The PDK used here is ASAP7 with modified .lib files: the timing, capacitance and power values were changed, while the .lef, .gds and wire RC files are unchanged. All results below are for the modified .lib, and differ from what the original PDK gives.

**src/rtl/writeback_arbiter.sv**
```systemverilog
// Merges an unstallable ALU result stream and a buffered load-result stream onto
// one registered register-file write port, with pending-register tracking.
module writeback_arbiter #(
    parameter int DATA_WIDTH    = 32,
    parameter int REG_NUM_WIDTH = 5,
    parameter int FIFO_DEPTH    = 4
) (
    input  logic                            clk,
    input  logic                            rst_n,
    input  logic                            aluValid,
    input  logic [REG_NUM_WIDTH-1:0]        aluNum,
    input  logic [DATA_WIDTH-1:0]           aluData,
    input  logic                            ldValid,
    output logic                            ldReady,
    input  logic [REG_NUM_WIDTH-1:0]        ldNum,
    input  logic [DATA_WIDTH-1:0]           ldData,
    output logic                            wrEnable,
    output logic [REG_NUM_WIDTH-1:0]        wrNum,
    output logic [DATA_WIDTH-1:0]           wrData,
    output logic [(1<<REG_NUM_WIDTH)-1:0]   pending,
    output logic                            aluStall,
    output logic                            err
);

    localparam int PTR_W = $clog2(FIFO_DEPTH);
    localparam logic [PTR_W:0] FULL_COUNT = (PTR_W+1)'(FIFO_DEPTH);

    logic [REG_NUM_WIDTH-1:0] r_fifo_num  [FIFO_DEPTH];
    logic [DATA_WIDTH-1:0]    r_fifo_data [FIFO_DEPTH];
    logic [PTR_W-1:0]         r_rd_ptr;
    logic [PTR_W-1:0]         r_wr_ptr;
    logic [PTR_W:0]           r_count;

    logic                     r_wr_en;
    logic                     r_wr_is_ld;
    logic [REG_NUM_WIDTH-1:0] r_wr_num;
    logic [DATA_WIDTH-1:0]    r_wr_data;
    logic [1:0]               r_starve;
    logic                     r_err;

    logic                     w_empty;
    logic                     w_full;
    logic                     w_push;
    logic                     w_pop;
    logic                     w_sel_valid;
    logic                     w_sel_is_ld;
    logic [REG_NUM_WIDTH-1:0] w_sel_num;
    logic [DATA_WIDTH-1:0]    w_sel_data;
    logic [(1<<REG_NUM_WIDTH)-1:0] w_pending;

    assign w_empty = (r_count == '0);
    assign w_full  = (r_count == FULL_COUNT);

    // Gated with rst_n so the port reads not-ready while reset is held.
    assign ldReady = rst_n & ~w_full;
    assign w_push  = ldValid & ldReady & (ldNum != '0);
    assign w_pop   = ~aluValid & ~w_empty;

    // NOTE: every output of an always_comb gets a default first, so no path leaves it unassigned and no latch is inferred.
    always_comb begin
        w_sel_valid = 1'b0;
        w_sel_is_ld = 1'b0;
        w_sel_num   = '0;
        w_sel_data  = '0;
        if (aluValid) begin
            w_sel_valid = 1'b1;
            w_sel_num   = aluNum;
            w_sel_data  = aluData;
        end else if (w_pop) begin
            w_sel_valid = 1'b1;
            w_sel_is_ld = 1'b1;
            w_sel_num   = r_fifo_num[r_rd_ptr];
            w_sel_data  = r_fifo_data[r_rd_ptr];
        end
    end

    // NOTE: sequential state uses non-blocking assignments so every flop samples pre-edge values.
    always_ff @(posedge clk or negedge rst_n) begin
        if (!rst_n) begin
            r_rd_ptr <= '0;
            r_wr_ptr <= '0;
            r_count  <= '0;
        end else begin
            if (w_push) r_wr_ptr <= r_wr_ptr + PTR_W'(1);
            if (w_pop)  r_rd_ptr <= r_rd_ptr + PTR_W'(1);
            case ({w_push, w_pop})
                2'b10:   r_count <= r_count + (PTR_W+1)'(1);
                2'b01:   r_count <= r_count - (PTR_W+1)'(1);
                default: r_count <= r_count;
            endcase
        end
    end

    // NOTE: the entry storage has no reset; r_count alone defines which entries are live.
    always_ff @(posedge clk) begin
        if (w_push) begin
            r_fifo_num[r_wr_ptr]  <= ldNum;
            r_fifo_data[r_wr_ptr] <= ldData;
        end
    end

    always_ff @(posedge clk or negedge rst_n) begin
        if (!rst_n) begin
            r_wr_en    <= 1'b0;
            r_wr_is_ld <= 1'b0;
            r_wr_num   <= '0;
            r_wr_data  <= '0;
        end else begin
            r_wr_en    <= w_sel_valid & (w_sel_num != '0);
            r_wr_is_ld <= w_sel_is_ld;
            if (w_sel_valid) begin
                r_wr_num  <= w_sel_num;
                r_wr_data <= w_sel_data;
            end
        end
    end

    // Counts consecutive cycles in which the ALU blocks a non-empty load queue.
    always_ff @(posedge clk or negedge rst_n) begin
        if (!rst_n) begin
            r_starve <= 2'd0;
            r_err    <= 1'b0;
        end else begin
            if (w_pop || w_empty)
                r_starve <= 2'd0;
            else if (aluValid && r_starve != 2'd3)
                r_starve <= r_starve + 2'd1;
            if (aluValid && aluStall)
                r_err <= 1'b1;
        end
    end

    always_comb begin
        w_pending = '0;
        for (int i = 0; i < FIFO_DEPTH; i++) begin
            if ((PTR_W+1)'(i) < r_count)
                w_pending[r_fifo_num[r_rd_ptr + PTR_W'(i)]] = 1'b1;
        end
        if (r_wr_en && r_wr_is_ld)
            w_pending[r_wr_num] = 1'b1;
        w_pending[0] = 1'b0;
    end

    assign pending  = w_pending;
    assign wrEnable = r_wr_en;
    assign wrNum    = r_wr_num;
    assign wrData   = r_wr_data;
    assign aluStall = (r_starve == 2'd3);
    assign err      = r_err;

endmodule

```
**config.mk**
```make
export PLATFORM = asap7
export DESIGN_NAME = writeback_arbiter
export DESIGN_NICKNAME = d
export VERILOG_FILES = /design/src/rtl/writeback_arbiter.sv
export SDC_FILE = /design/constraint.sdc
export NUM_CORES = 1
export LEC_CHECK = 0
export BC_NLDM_LIB_FILES = /design/modified/asap7sc7p5t_AO_RVT_FF_nldm_211120.lib /design/modified/asap7sc7p5t_INVBUF_RVT_FF_nldm_220122.lib /design/modified/asap7sc7p5t_OA_RVT_FF_nldm_211120.lib /design/modified/asap7sc7p5t_SIMPLE_RVT_FF_nldm_211120.lib /design/modified/asap7sc7p5t_SEQ_RVT_FF_nldm_220123.lib
export BUFFER_PORTS_ARGS = -buffer_cell BUFx2_ASAP7_75t_R
export CAP_MARGIN = 10
export CELL_PAD_IN_SITES_DETAIL_PLACEMENT = 1
export CELL_PAD_IN_SITES_GLOBAL_PLACEMENT = 1
export CORE_ASPECT_RATIO = 2
export CORE_UTILIZATION = 45
export CORNER = BC
export CTS_BUF_LIST = BUFx8_ASAP7_75t_R
export CTS_CLUSTER_DIAMETER = 5
export DETAILED_ROUTE_END_ITERATION = 10
export GPL_TIMING_DRIVEN = 0
export PLACE_DENSITY_LB_ADDON = 0.1
export SLEW_MARGIN = 25
export SYNTH_ARGS = -nofsm -noshare
export SYNTH_HDL_FRONTEND = slang
export SYNTH_SLANG_ARGS = --single-unit
```
**constraint.sdc**
```tcl
# times in ps, capacitances in fF
create_clock -name clk -period 700 [get_ports clk]
set_clock_uncertainty 5 [all_clocks]
set_input_delay 210 -clock clk [delete_from_list [all_inputs] [get_ports clk]]
set_output_delay 210 -clock clk [all_outputs]
set_load 5 [all_outputs]
```
**asap7_excerpts/config.mk**
```make
# Some lines of asap7/config.mk
# The design's config.mk overrides what is set with ?=.
export DONT_USE_CELLS          = *x1p*_ASAP7* *xp*_ASAP7*
export DONT_USE_CELLS          += SDF* ICG*
export MIN_ROUTING_LAYER       ?= M2
export MIN_CLK_ROUTING_LAYER   ?= M4
export MAX_ROUTING_LAYER       ?= M7
```
**asap7_excerpts/tech.lef**
```lef
# Some lines of asap7/lef/asap7_tech_1x_201209.lef
LAYER M1
  TYPE ROUTING ;
  DIRECTION VERTICAL ;
  PITCH 0.036 ;
  WIDTH 0.018 ;
END M1
LAYER M2
  TYPE ROUTING ;
  DIRECTION HORIZONTAL ;
  WIDTH 0.018 ;
  PITCH 0.045 0.036 ;
END M2
LAYER M3
  TYPE ROUTING ;
  DIRECTION VERTICAL ;
  PITCH 0.036 ;
  WIDTH 0.018 ;
END M3
LAYER M4
  TYPE ROUTING ;
  DIRECTION HORIZONTAL ;
  PITCH 0.048 ;
  WIDTH 0.024 ;
END M4
LAYER M5
  TYPE ROUTING ;
  DIRECTION VERTICAL ;
  PITCH 0.048 ;
  WIDTH 0.024 ;
END M5
LAYER M6
  TYPE ROUTING ;
  DIRECTION HORIZONTAL ;
  PITCH 0.064 ;
  WIDTH 0.032 ;
END M6
LAYER M7
  TYPE ROUTING ;
  DIRECTION VERTICAL ;
  PITCH 0.064 ;
  WIDTH 0.032 ;
  TYPE ROUTING ;
  DIRECTION VERTICAL ;
END M7
# Some lines of asap7/lef/asap7sc7p5t_28_R_1x_220121a.lef
SITE asap7sc7p5t
  CLASS CORE ;
  SIZE 0.054 BY 0.270 ;
END asap7sc7p5t
```
**asap7_excerpts/setRC.tcl**
```tcl
# Some lines of asap7/setRC.tcl
# kohm/um and fF/um, for estimates until the routed wires are extracted.
set_layer_rc -layer M2 -resistance 4.62311E-02 -capacitance 1.84542E-01
set_layer_rc -layer M3 -resistance 3.63251E-02 -capacitance 1.53955E-01
set_layer_rc -layer M4 -resistance 2.03083E-02 -capacitance 1.89434E-01
set_layer_rc -layer M5 -resistance 1.93005E-02 -capacitance 1.71593E-01
set_layer_rc -layer M6 -resistance 1.18619E-02 -capacitance 1.76146E-01
set_layer_rc -layer M7 -resistance 1.25311E-02 -capacitance 1.47030E-01
set_wire_rc -signal -resistance 3.23151E-02 -capacitance 1.73323E-01
set_wire_rc -clock -resistance 5.13971E-02 -capacitance 1.44549E-01
```
**asap7_excerpts/modified/cells.lib**
```liberty
/* modified .lib: these are not the original PDK's values */
/* Excerpt of the modified library that the flow read. Cells: for some kinds of gate, the type with
   the most total area after synthesis of run 1. Some cells of the worst setup path after layout of
   run 1 are included. Delay tables are given for some arcs of that path, cut to the rows and
   columns near its slews and loads. Further tables are examples, with their first few index points
   only. All files have the units and conditions of the first. Other cells, attributes and tables
   are omitted. */
/* /design/modified/asap7sc7p5t_AO_RVT_FF_nldm_211120.lib (modified) */
library (asap7sc7p5t_AO_RVT_FF_nldm_211120) {
  delay_model : table_lookup;
  capacitive_load_unit (1,ff);
  leakage_power_unit : "1pW";
  time_unit : "1ps";
  voltage_unit : "1V";
  input_threshold_pct_fall : 50;
  input_threshold_pct_rise : 50;
  nom_voltage : 0.77;
  output_threshold_pct_fall : 50;
  output_threshold_pct_rise : 50;
  slew_lower_threshold_pct_fall : 10;
  slew_lower_threshold_pct_rise : 10;
  slew_upper_threshold_pct_fall : 90;
  slew_upper_threshold_pct_rise : 90;
  lu_table_template (delay_template_7x7_x1) {
    variable_1 : input_net_transition;
    variable_2 : total_output_net_capacitance;
  }
  power_lut_template (power_template_7x7_x1) {
    variable_1 : input_transition_time;
    variable_2 : total_output_net_capacitance;
  }
  cell (AO21x1_ASAP7_75t_R) {
    area : 0.08748;
    leakage_power () {
      value : 194.376;
    }
    pin (Y) {
      direction : output;
      function : "(A1 * A2) + (B)";
      internal_power () {
        related_pin : "B";
        when : "(!A1 * !A2)";
        rise_power (power_template_7x7_x1) {
          index_1 ("5, 10");
          index_2 ("0.72, 1.44");
          values ( \
            "0.0896854, 0.0939046", \
            "0.085379, 0.0888509" \
          );
        }
      }
    }
    pin (A1) {
      direction : input;
      capacitance : 0.570407;
    }
    pin (A2) {
      direction : input;
      capacitance : 0.583439;
    }
    pin (B) {
      direction : input;
      capacitance : 0.583706;
    }
  }
  cell (AOI211x1_ASAP7_75t_R) {
    area : 0.17496;
    pin (Y) {
      direction : output;
      function : "(!A1 * !B * !C) + (!A2 * !B * !C)";
      timing () {
        related_pin : "A1";
        timing_sense : negative_unate;
        timing_type : combinational;
        cell_fall (delay_template_7x7_x1) {
          index_1 ("20, 40, 80");
          index_2 ("5.76, 11.52");
          values ( \
            "53.6822, 89.5043", \
            "59.9977, 95.7646", \
            "71.5463, 108.358" \
          );
        }
      }
    }
    pin (A1) {
      direction : input;
      capacitance : 0.842508;
    }
    pin (A2) {
      direction : input;
      capacitance : 0.91724;
    }
    pin (B) {
      direction : input;
      capacitance : 0.897067;
    }
    pin (C) {
      direction : input;
      capacitance : 0.974906;
    }
  }
}
/* /design/modified/asap7sc7p5t_INVBUF_RVT_FF_nldm_220122.lib (modified) */
library (asap7sc7p5t_INVBUF_RVT_FF_nldm_211120) {
  lu_table_template (delay_template_7x7_x1) {
    variable_1 : input_net_transition;
    variable_2 : total_output_net_capacitance;
  }
  cell (BUFx2_ASAP7_75t_R) {
    area : 0.0729;
    leakage_power () {
      value : 167.869;
    }
    pin (Y) {
      direction : output;
      function : "A";
    }
    pin (A) {
      direction : input;
      capacitance : 0.507797;
    }
  }
  cell (BUFx3_ASAP7_75t_R) {
    area : 0.08748;
    pin (Y) {
      direction : output;
      function : "A";
      timing () {
        related_pin : "A";
        timing_sense : positive_unate;
        timing_type : combinational;
        cell_fall (delay_template_7x7_x1) {
          index_1 ("10, 20, 40, 80");
          index_2 ("5.76, 11.52, 23.04");
          values ( \
            "25.8979, 32.7613, 45.7599", \
            "30.3103, 37.192, 50.1801", \
            "37.2209, 44.2381, 57.2878", \
            "46.8969, 54.0786, 67.2287" \
          );
        }
      }
    }
    pin (A) {
      direction : input;
      capacitance : 0.610291;
    }
  }
  cell (INVx1_ASAP7_75t_R) {
    area : 0.04374;
    leakage_power () {
      value : 79.9097;
    }
    pin (Y) {
      direction : output;
      function : "!A";
    }
    pin (A) {
      direction : input;
      capacitance : 0.629019;
    }
  }
  cell (INVx2_ASAP7_75t_R) {
    area : 0.05832;
    pin (Y) {
      direction : output;
      function : "!A";
      timing () {
        related_pin : "A";
        timing_sense : negative_unate;
        timing_type : combinational;
        cell_rise (delay_template_7x7_x1) {
          index_1 ("20, 40, 80");
          index_2 ("2.88, 5.76, 11.52, 23.04");
          values ( \
            "13.5155, 19.0067, 28.1627, 46.2544", \
            "17.9413, 25.3921, 36.4121, 54.8456", \
            "24.197, 34.1197, 49.029, 71.3327" \
          );
        }
      }
    }
    pin (A) {
      direction : input;
      capacitance : 1.21481;
    }
  }
}
/* /design/modified/asap7sc7p5t_OA_RVT_FF_nldm_211120.lib (modified) */
library (asap7sc7p5t_OA_RVT_FF_nldm_211120) {
  lu_table_template (delay_template_7x7_x1) {
    variable_1 : input_net_transition;
    variable_2 : total_output_net_capacitance;
  }
  power_lut_template (power_template_7x7_x1) {
    variable_1 : input_transition_time;
    variable_2 : total_output_net_capacitance;
  }
  cell (OA211x2_ASAP7_75t_R) {
    area : 0.11664;
    leakage_power () {
      value : 165.904;
    }
    pin (Y) {
      direction : output;
      function : "(A1 * B * C) + (A2 * B * C)";
      timing () {
        related_pin : "A1";
        timing_sense : positive_unate;
        timing_type : combinational;
        cell_rise (delay_template_7x7_x1) {
          index_1 ("5, 10, 20");
          index_2 ("1.44, 2.88");
          values ( \
            "21.6821, 24.9127", \
            "23.2721, 26.3956", \
            "26.3336, 29.5328" \
          );
        }
      }
      internal_power () {
        related_pin : "C";
        when : "(!A1 * A2 * B)";
        rise_power (power_template_7x7_x1) {
          index_1 ("5, 10, 20");
          index_2 ("1.44, 2.88, 5.76");
          values ( \
            "0.222521, 0.228338, 0.237292", \
            "0.220458, 0.226078, 0.235109", \
            "0.217896, 0.222645, 0.225414" \
          );
        }
      }
    }
    pin (A1) {
      direction : input;
      capacitance : 0.595283;
    }
    pin (A2) {
      direction : input;
      capacitance : 0.627461;
    }
    pin (B) {
      direction : input;
      capacitance : 0.480719;
    }
    pin (C) {
      direction : input;
      capacitance : 0.491987;
    }
  }
}
/* /design/modified/asap7sc7p5t_SIMPLE_RVT_FF_nldm_211120.lib (modified) */
library (asap7sc7p5t_SIMPLE_RVT_FF_nldm_250407) {
  lu_table_template (delay_template_7x7) {
    variable_1 : input_net_transition;
    variable_2 : total_output_net_capacitance;
  }
  cell (AND3x1_ASAP7_75t_R) {
    area : 0.08748;
    cell_leakage_power : 179.906;
    leakage_power () {
      value : 179.906;
    }
    pin (Y) {
      direction : output;
      function : "(A * B * C)";
      timing () {
        related_pin : "C";
        timing_sense : positive_unate;
        timing_type : combinational;
        cell_fall (delay_template_7x7) {
          index_1 ("80, 160, 320");
          index_2 ("0.72, 1.44");
          values ( \
            "36.7605, 39.9038", \
            "47.7789, 51.2591", \
            "63.6251, 67.6734" \
          );
        }
      }
    }
    pin (A) {
      direction : input;
      capacitance : 0.666388;
    }
    pin (B) {
      direction : input;
      capacitance : 0.624696;
    }
    pin (C) {
      direction : input;
      capacitance : 0.658325;
    }
  }
  cell (NAND2x1_ASAP7_75t_R) {
    area : 0.08748;
    cell_leakage_power : 109.534;
    leakage_power () {
      value : 109.534;
    }
    pin (Y) {
      direction : output;
      function : "(!A) + (!B)";
      timing () {
        related_pin : "A";
        timing_sense : negative_unate;
        timing_type : combinational;
        cell_rise (delay_template_7x7) {
          index_1 ("5, 10");
          index_2 ("0.72, 1.44, 2.88");
          values ( \
            "12.7957, 16.0994, 22.5213", \
            "15.5001, 18.8235, 25.2892" \
          );
        }
      }
    }
    pin (A) {
      direction : input;
      capacitance : 0.981872;
    }
    pin (B) {
      direction : input;
      capacitance : 0.9833;
    }
  }
  cell (NOR2x1_ASAP7_75t_R) {
    area : 0.08748;
    cell_leakage_power : 68.3506;
    leakage_power () {
      value : 68.3506;
    }
    pin (Y) {
      direction : output;
      function : "(!A * !B)";
      timing () {
        related_pin : "A";
        timing_sense : negative_unate;
        timing_type : combinational;
        cell_rise (delay_template_7x7) {
          index_1 ("5, 10");
          index_2 ("0.72, 1.44, 2.88");
          values ( \
            "11.9441, 15.2695, 21.7737", \
            "14.0895, 17.5211, 24.0578" \
          );
        }
      }
    }
    pin (A) {
      direction : input;
      capacitance : 0.947813;
    }
    pin (B) {
      direction : input;
      capacitance : 0.960645;
    }
  }
  cell (OR3x1_ASAP7_75t_R) {
    area : 0.08748;
    cell_leakage_power : 100.473;
    leakage_power () {
      value : 100.473;
    }
    pin (Y) {
      direction : output;
      function : "(A) + (B) + (C)";
    }
    pin (A) {
      direction : input;
      capacitance : 0.562178;
    }
    pin (B) {
      direction : input;
      capacitance : 0.527341;
    }
    pin (C) {
      direction : input;
      capacitance : 0.55579;
    }
  }
  cell (OR4x1_ASAP7_75t_R) {
    area : 0.10206;
    pin (Y) {
      direction : output;
      function : "(A) + (B) + (C) + (D)";
      timing () {
        related_pin : "B";
        timing_sense : positive_unate;
        timing_type : combinational;
        cell_fall (delay_template_7x7) {
          index_1 ("5, 10, 20");
          index_2 ("0.72, 1.44, 2.88");
          values ( \
            "31.3335, 35.1392, 41.3456", \
            "32.5853, 36.3809, 42.5862", \
            "35.4106, 39.1967, 45.405" \
          );
        }
      }
    }
    pin (A) {
      direction : input;
      capacitance : 0.56496;
    }
    pin (B) {
      direction : input;
      capacitance : 0.527735;
    }
    pin (C) {
      direction : input;
      capacitance : 0.526607;
    }
    pin (D) {
      direction : input;
      capacitance : 0.542181;
    }
  }
  cell (TIEHIx1_ASAP7_75t_R) {
    area : 0.04374;
    cell_leakage_power : 1.62591;
    leakage_power () {
      value : 1.62591;
    }
    pin (H) {
      direction : output;
      function : "1";
    }
  }
  cell (XNOR2x2_ASAP7_75t_R) {
    area : 0.16038;
    cell_leakage_power : 387.456;
    leakage_power () {
      value : 387.456;
    }
    pin (Y) {
      direction : output;
      function : "(A * B) + (!A * !B)";
      timing () {
        related_pin : "A";
        timing_sense : non_unate;
        timing_type : combinational;
        cell_rise (delay_template_7x7) {
          index_1 ("5, 10, 20");
          index_2 ("1.44, 2.88, 5.76");
          values ( \
            "36.2868, 40.2547, 47.3786", \
            "38.3087, 42.2861, 49.4029", \
            "41.8476, 45.8199, 52.955" \
          );
        }
      }
    }
    pin (A) {
      direction : input;
      capacitance : 0.995661;
    }
    pin (B) {
      direction : input;
      capacitance : 0.933193;
    }
  }
}
/* /design/modified/asap7sc7p5t_SEQ_RVT_FF_nldm_220123.lib (modified) */
library (asap7sc7p5t_SEQ_RVT_FF_nldm_220123) {
  lu_table_template (delay_template_7x7) {
    variable_1 : input_net_transition;
    variable_2 : total_output_net_capacitance;
  }
  power_lut_template (passive_power_template_7x1) {
    variable_1 : input_transition_time;
  }
  cell (DFFASRHQNx1_ASAP7_75t_R) {
    area : 0.37908;
    pin (QN) {
      direction : output;
      function : "IQN";
      timing () {
        related_pin : "CLK";
        timing_sense : non_unate;
        timing_type : rising_edge;
        cell_fall (delay_template_7x7) {
          index_1 ("20, 40, 80");
          index_2 ("0.72, 1.44, 2.88");
          values ( \
            "60.8766, 66.7131, 76.1377", \
            "67.0603, 72.8918, 82.3027", \
            "75.2747, 81.0991, 90.5153" \
          );
        }
      }
    }
    pin (CLK) {
      direction : input;
      capacitance : 0.62894;
    }
    pin (D) {
      direction : input;
      capacitance : 0.779286;
    }
    pin (RESETN) {
      direction : input;
      capacitance : 1.00364;
    }
    pin (SETN) {
      direction : input;
      capacitance : 1.45558;
    }
    ff (IQN,IQNN) {
      clear : "!SETN";
      clocked_on : "CLK";
      next_state : "!D";
      preset : "!RESETN";
    }
  }
  cell (DFFHQNx1_ASAP7_75t_R) {
    area : 0.2916;
    leakage_power () {
      value : 333.043;
    }
    pin (QN) {
      direction : output;
      function : "IQN";
    }
    pin (CLK) {
      direction : input;
      capacitance : 0.652512;
      internal_power () {
        when : "(!D * !QN)";
        fall_power (passive_power_template_7x1) {
          index_1 ("5, 10, 20");
          values ( \
            "0.605849, 0.600958, 0.596606" \
          );
        }
      }
    }
    pin (D) {
      direction : input;
      capacitance : 0.776687;
    }
    ff (IQN,IQNN) {
      clocked_on : "CLK";
      next_state : "!D";
    }
  }
}
```
(results with the modified .lib)
==> The excerpt's cells in the synthesized netlist of run 1 <==
{ "synth_cell_usage": {"columns": ["cell", "n", "total_area_um2"], "rows": [
  ["DFFHQNx1", 148, 43.157],
  ["DFFASRHQNx1", 49, 18.575],
  ["OA211x2", 131, 15.280],
  ["AO21x1", 144, 12.597],
  ["NAND2x1", 115, 10.060],
  ["NOR2x1", 115, 10.060],
  ["AND3x1", 104, 9.098],
  ["INVx1", 123, 5.380],
  ["BUFx2", 71, 5.176],
  ["OR3x1", 42, 3.674],
  ["OR4x1", 36, 3.674],
  ["AOI211x1", 12, 2.100],
  ["BUFx3", 15, 1.312],
  ["XNOR2x2", 7, 1.123],
  ["INVx2", 1, 0.058],
  ["TIEHIx1", 1, 0.044],
  ["other types (23)", 195, 26.711],
  ["total", 1309, 168.078]
]} }

==> Worst setup path after layout of run 1, arc by arc <==
Extracted parasitics: loads include the wires, and delays are computed at the effective capacitance, not at the whole load.
{ "layout_launch": {"kind": "flip-flop to output port", "launch_clk_at_ps": 74.5} }
{ "layout_path_arcs": {"columns": ["cell", "arc", "edges", "input_wire_delay_ps", "input_slew_ps", "load_cap_fF", "arc_delay_ps"], "rows": [
  ["DFFASRHQNx1", "CLK->QN", "rise->fall", 0.0, 26.4, 0.64, 62.2],
  ["BUFx3", "A->Y", "fall->fall", 0.0, 20.2, 8.72, 32.9],
  ["INVx2", "A->Y", "fall->rise", 0.5, 27.5, 8.69, 25.3],
  ["BUFx4f", "A->Y", "rise->rise", 2.9, 40.3, 10.66, 35.6],
  ["AO211x2", "C->Y", "rise->rise", 3.2, 32.1, 4.78, 43.3],
  ["AOI211x1", "A1->Y", "rise->fall", 1.8, 32.9, 8.38, 72.8],
  ["AND3x1", "C->Y", "fall->fall", 2.3, 136.0, 0.65, 44.1],
  ["OR4x1", "B->Y", "fall->fall", 0.0, 12.4, 1.25, 36.0],
  ["BUFx2", "A->Y", "fall->fall", 0.2, 17.0, 5.29, 32.0]
]} }
{ "layout_capture": {"t_arrival_ps": 470.3, "required_time_ps": 485.0, "path_slack_ps": 14.7} }

(results with the modified .lib)
==> impl_results.md, run 1 <==
* Hold Slack at 59.8 ps
* Root Driver: BUFx8
* Largest family of logic cells by synthesized area: compound AO/OA/AOI/OAI gates
* Status: completed
* Post-synthesis xor/xnor area fraction at 0.763%
* # setup viols final at 0
* Final #Nets at 1605
* Core area at 367 um^2
* Final min period at 685 ps
* Leak at 223 nW
* Max Fanout on Critical Path at 10
* Final Hold Vio Count at 0
* Via count at 13300
* Core Rows at 100
* Vias per inst at 7.66
* Share of layout cells above drive strength 1 at 35.1%
* Hold crit path type: flop to flop
* Initial Util at 45.7%
* Worst path cell trace: BUFx3, INVx2, BUFx4f, AO211x2, AOI211x1, AND3x1, OR4x1, BUFx2
* Pre-Repair DR Iteration Count at 4
* GP Congestion at 0.701
* Synth area leaders: DFFHQNx1 26%, DFFASRHQNx1 11%, OA211x2 9.1%
* Starting DRT DRC Count at 230
* Seq/Total Area, Yosys at 36.7%
* Compound-gate portion of the synthesized area at 28.9%
* Hpwl dp at 4030 um
* Cells after Synth at 1309
* Yosys synthesis warning count at 1
* Hold Crit Depth at 2
* Final Cell Area at 194 um^2
* CTS clk-pin slew, worst paths at 26 ps
* Max stage delay on crit path at 73 ps
* DRC violations left at 0
* Slowest library cell on the worst path: AOI211x1
* WL final at 5130 um
* Critical path data required time at 485 ps
* Grt ovf at 0
* Total Power at 3.16 mW
* Routed length per instance at 2.95 um
* Synth top cells by count: 148 x DFFHQNx1, 144 x AO21x1, 131 x OA211x2
* Adder-cell share of the synthesized area at 0%
* Worst-skew pair later-pin latency at 76 ps
* Post-CTS sizing at 0
* CP endpoint kind: output pin
* PD cells at 16300 nW/um^2
* Fmax at 1460 MHz
* CTS tree: done
* Longest Clk Path Bufs at 2
* Synth-to-Final Area Change at 15.5%
* R2R cell count at 8
* Crit path kind: flop to output pin
* RSZ-0062 raised after global routing: false
* Tcrit/Tclk final at 97.9%
* Worst slew pin tran at 136 ps
* Die width at 15.7 um
* Vias in the first global route at 12800
* Area share of the largest cell type after synthesis at 25.7%
* Top FF cell, synth: DFFHQNx1
* H-tree depth at 4
* Clock sinks at 197
* Cell variety after synth at 39
* VDD IR-drop max at 3.36 mV
* FF+latch count, synth at 197
* Asr flop ratio synth at 24.9%
* Number of buffers created by CTS at 17
* IO Count at 151
* Post-Syn Area at 168 um^2
* Placed instance area at 187 um^2
* Most numerous cell in the Yosys netlist: DFFHQNx1
* Launching element type of the critical path: flop
* Largest net degree at the start of global routing at 51
* Yosys top cell by area: DFFHQNx1
* Max_cap viols at 0
* Simple-Gate Fraction of Synth Area at 24.4%
* Setup bufs post-CTS at 0
* Antenna Cells at 0
* Die area at 459 um^2
* Die H at 29.3 um
* Worst slew margin at 57.5%
* Port bufs at 149
* Setup TNS at 0 ps
* Fillers at 2659
* DRT antenna net count at 0
* Hold Buf Count CTS at 0
* Syn_area_per_cell at 0.128 um^2
* Total Routing Usage GR at 13.3%
* Arrival @ worst endpoint at 470 ps
* First-pass GRT wire length at 7450 um
* Max Slew Vio Count at 0
stage by stage:
step	util [%]	setup WS [ps]	instances
2_1_floorplan	-	177	1357
3_3_place_gp	50.9	7.29	1706
3_5_place_dp	50.9	54.9	1706
4_1_cts	52.7	19.8	1738
5_1_grt	52.8	4.79	1740
6_report	52.8	14.7	1740
logic make-up after synthesis:
family | count (synthesis)
flip-flops | 197
buffers and inverters | 234
other | 2
AND/OR/NAND/NOR | 449
AO/OA/AOI/OAI | 419
XOR/XNOR | 8
cell type report:
type	count	area [um^2]	share of cell area, %
tie	50	2.19	1.13
multi-input combinational	876	90.9	46.8
timing repair buffer	151	11.5	5.93
tap	200	5.83	3.00
clock inverter	14	3.50	1.80
sequential	197	61.7	31.8
inverter	126	5.60	2.88
clock buffer	18	3.15	1.62
buffer	108	9.75	5.02
cell usage in the layout (no fill, tap or decap), types with 31 or more instances in the layout:
cell type and instances:
AO21x1 144, DFFASRHQNx1 49, AO32x1 31, AND3x1 104, AO211x2 32, NAND2x1 115
TIEHIx1 49, NOR2x1 115, OA21x2 53, BUFx2 219, OA211x2 131, INVx1 123
OR4x1 36, DFFHQNx1 148, OR3x1 42
critical path: cells and delay by family (launching register included):
| family | cells | cell delay, ps |
|---|---|---|
| buffers and inverters | 4 | 126 |
| AO/OA/AOI/OAI | 2 | 116 |
| flip-flops | 1 | 62 |
| AND/OR/NAND/NOR | 2 | 80 |
sequential cells by signal, indices dropped and copies added, names as in the netlist:
signal       flops
r_starve         2
err              1
wrEnable         1
r_wr_ptr         2
wrNum            5
r_fifo_num      20
r_fifo_data    128
r_wr_is_ld       1
wrData          32
r_rd_ptr         2
r_count          3
final timing paths:
path                                              startpoint                            to  slack (ps)
worst max register to register        r_count[1]$_DFFE_PN0P_  r_fifo_data[1][18]$_DFFE_PP_         353
max in group asynchronous                              rst_n        wrData[20]$_DFFE_PN0P_         503
worst max-delay path                 r_rd_ptr[1]$_DFFE_PN0P_                   pending[11]          15
worst min-delay path            r_fifo_data[1][19]$_DFFE_PP_  r_fifo_data[1][19]$_DFFE_PP_          60
min in group asynchronous                              rst_n       r_starve[1]$_DFFE_PN0P_         118
worst min register to register  r_fifo_data[1][19]$_DFFE_PP_  r_fifo_data[1][19]$_DFFE_PP_          60
report_power, final:
group	switching, mW	total (mW)	internal (mW)
logic	1.19	2.03	0.842
clock network	0.203	0.307	0.105
registers	0.156	0.819	0.663
metal layers:
metal	wire (um)	up-vias	GRT usage, %
M2	1570	7456	23.0
M1	-	5010	-
M5	370	12	6.49
M7	37	-	0.836
M4	351	154	2.80
M6	1	8	0
M3	2800	689	31.3
Note: power is estimated with default switching activity, not from simulation.
==> inputs of run 2 (changes only) <==
--- a/config.mk
+++ b/config.mk
@@ -10,7 +10,6 @@
 export CAP_MARGIN = 10
 export CELL_PAD_IN_SITES_DETAIL_PLACEMENT = 1
 export CELL_PAD_IN_SITES_GLOBAL_PLACEMENT = 1
-export CORE_ASPECT_RATIO = 2
 export CORE_UTILIZATION = 45
 export CORNER = BC
 export CTS_BUF_LIST = BUFx8_ASAP7_75t_R
(results with the modified .lib)
==> run 2 against run 1 <==
Effect of this change: worst setup slack improved by 22 ps; hold slack got worse by 0.19 ps; utilization decreased by 1.2 points; final cell count decreased by 3.3%; sequential cell count unchanged; via count decreased by 0.40%; critical endpoint is now pending[22].
==> impl_results.md, run 2 (synthesized netlist as in run 1, its figures left out) <==
* Final min period at 664 ps
* CTS clk-pin slew, worst paths at 27 ps
* Commonest non-fill, non-tap cells in the layout: 219 x BUFx2, 148 x DFFHQNx1, 144 x AO21x1
* Longest Clk Path Bufs at 2
* Max Slew Vio Count at 0
* Tcrit/Tclk final at 94.8%
* CP Buf/Inv Count at 4
* Status: completed
* Die width at 21.3 um
* Fmax at 1510 MHz
* H-tree depth at 4
* Max stage delay on crit path at 64 ps
* Hold Buf Count CTS at 0
* RSZ-0062 raised after global routing: false
* Number of buffers created by CTS at 17
* Antenna Cells at 0
* Launching element type of the critical path: flop
* Worst-skew pair later-pin latency at 80 ps
* Most common cell after layout, fill and taps aside: BUFx2
* WL final at 4720 um
* Port bufs at 149
* Share of layout cells above drive strength 1 at 35.1%
* Setup TNS at 0 ps
* Crit path kind: flop to output pin
* Grt ovf at 0
* Fillers at 2617
* CP endpoint kind: output pin
* Total Routing Usage GR at 12.4%
* PD cells at 16300 nW/um^2
* # setup viols final at 0
* CTS tree: done
* First-pass GRT wire length at 6980 um
* PnR worst setup slack at 36.3 ps
* Max reg flops at 128
* Starting DRT DRC Count at 334
* DRC violations left at 0
* Core Rows at 71
* Synth-to-Final Area Change at 13.6%
* Hold crit path type: flop to flop
* Hold Slack at 59.7 ps
* Final #Nets at 1605
* Biggest register: r_fifo_data
* Vias per inst at 7.89
* Routed length per instance at 2.80 um
* Initial Util at 45.5%
* Setup bufs post-CTS at 0
* Non-filler cells, final at 1682
* Worst path cell trace: BUFx3, INVx2, BUFx4f, AO211x2, AOI211x1, AND3x1, OR4x1, BUFx2
* Hpwl dp at 3540 um
* Post-CTS sizing at 0
* Vias in the first global route at 12200
* Critical path's top delay family: buffers and inverters
* Largest net degree at the start of global routing at 51
* IO Count at 151
* Clock sinks at 197
* GP Congestion at 0.624
* Post-Route Utilization at 51.7%
* DRT antenna net count at 0
* Slowest library cell on the worst path: AOI211x1
* VDD IR-drop max at 3.99 mV
* Arrival @ worst endpoint at 449 ps
* Critical path data required time at 485 ps
* Core area at 370 um^2
* Pre-Repair DR Iteration Count at 4
* Final Hold Vio Count at 0
* Die H at 21.3 um
* Die area at 455 um^2
* Worst slew pin tran at 124 ps
* Placed insts at 1648
* Root Driver: BUFx8
* Leak at 222 nW
* Via count at 13300
* Pre-CTS setup slack at 45.6 ps
* Worst slew margin at 61.1%
* Max_cap viols at 0
* Max Fanout on Critical Path at 10
run 2: changes by cell type in the layout (fill, tap and decap cells not counted), moves of 2 or more:
| cell | previous run | this run |
|---|---|---|
| INVx6 | 0 | 4 |
| CKINVDCx8 | 2 | 0 |
| CKINVDCx5p33 | 2 | 0 |
| CKINVDCx6p67 | 2 | 0 |
run 2: area by class of cell:
class / count / area, um^2 / area share, %
repair buffers: 151 / 11.5 / 6.03
inverters: 126 / 5.60 / 2.93
plain buffers: 108 / 9.75 / 5.11
tie cells: 50 / 2.19 / 1.15
multi-input cells: 876 / 90.9 / 47.6
clock inverters: 15 / 2.19 / 1.15
flip-flops and latches: 197 / 61.7 / 32.3
well taps: 142 / 4.14 / 2.17
clock buffers: 17 / 2.97 / 1.56
run 2: power breakdown:
part	switching (mW)	total [mW]	internal, mW
clock	0.196	0.294	0.0981
combinational	1.16	2.00	0.841
sequential	0.156	0.819	0.663
run 2: worst register-to-register path, stage delays in order (launching register included):
cell and delay [ps]:
DFFASRHQNx1 67, BUFx6f 30, NAND2x2 20, OAI21x1 28, INVx3 21, AND5x1 47, BUFx6f 29, BUFx2 43
AO21x1 33
run 2: path summary, 6_finish.rpt:
check | cells after the start | end | slack [ps] | startpoint
max | 8 | pending[22] | 36 | r_rd_ptr[1]$_DFFE_PN0P_
min | 2 | r_fifo_data[1][19]$_DFFE_PP_ | 60 | r_fifo_data[1][19]$_DFFE_PP_
max reg2reg | 8 | r_fifo_num[0][0]$_DFFE_PP_ | 355 | r_count[1]$_DFFE_PN0P_
min reg2reg | 2 | r_fifo_data[1][19]$_DFFE_PP_ | 60 | r_fifo_data[1][19]$_DFFE_PP_
max in group asynchronous | 3 | wrData[0]$_DFFE_PN0P_ | 461 | rst_n
min in group asynchronous | 1 | wrData[21]$_DFFE_PN0P_ | 117 | rst_n
run 2: metrics by stage:
stage	total power, mW	area (um^2)
2_1_floorplan	2.46	170
5_1_grt	3.22	191
3_5_place_dp	2.82	185
4_1_cts	3.11	190
3_3_place_gp	2.80	185
6_report	3.12	191
run 2: routing by layer:
layer / routed length, um / GRT usage, %
M7: 0 / 0
M6: 0 / 0
M5: 88 / 2.30
M4: 488 / 3.72
M3: 2260 / 24.9
M2: 1880 / 29.5
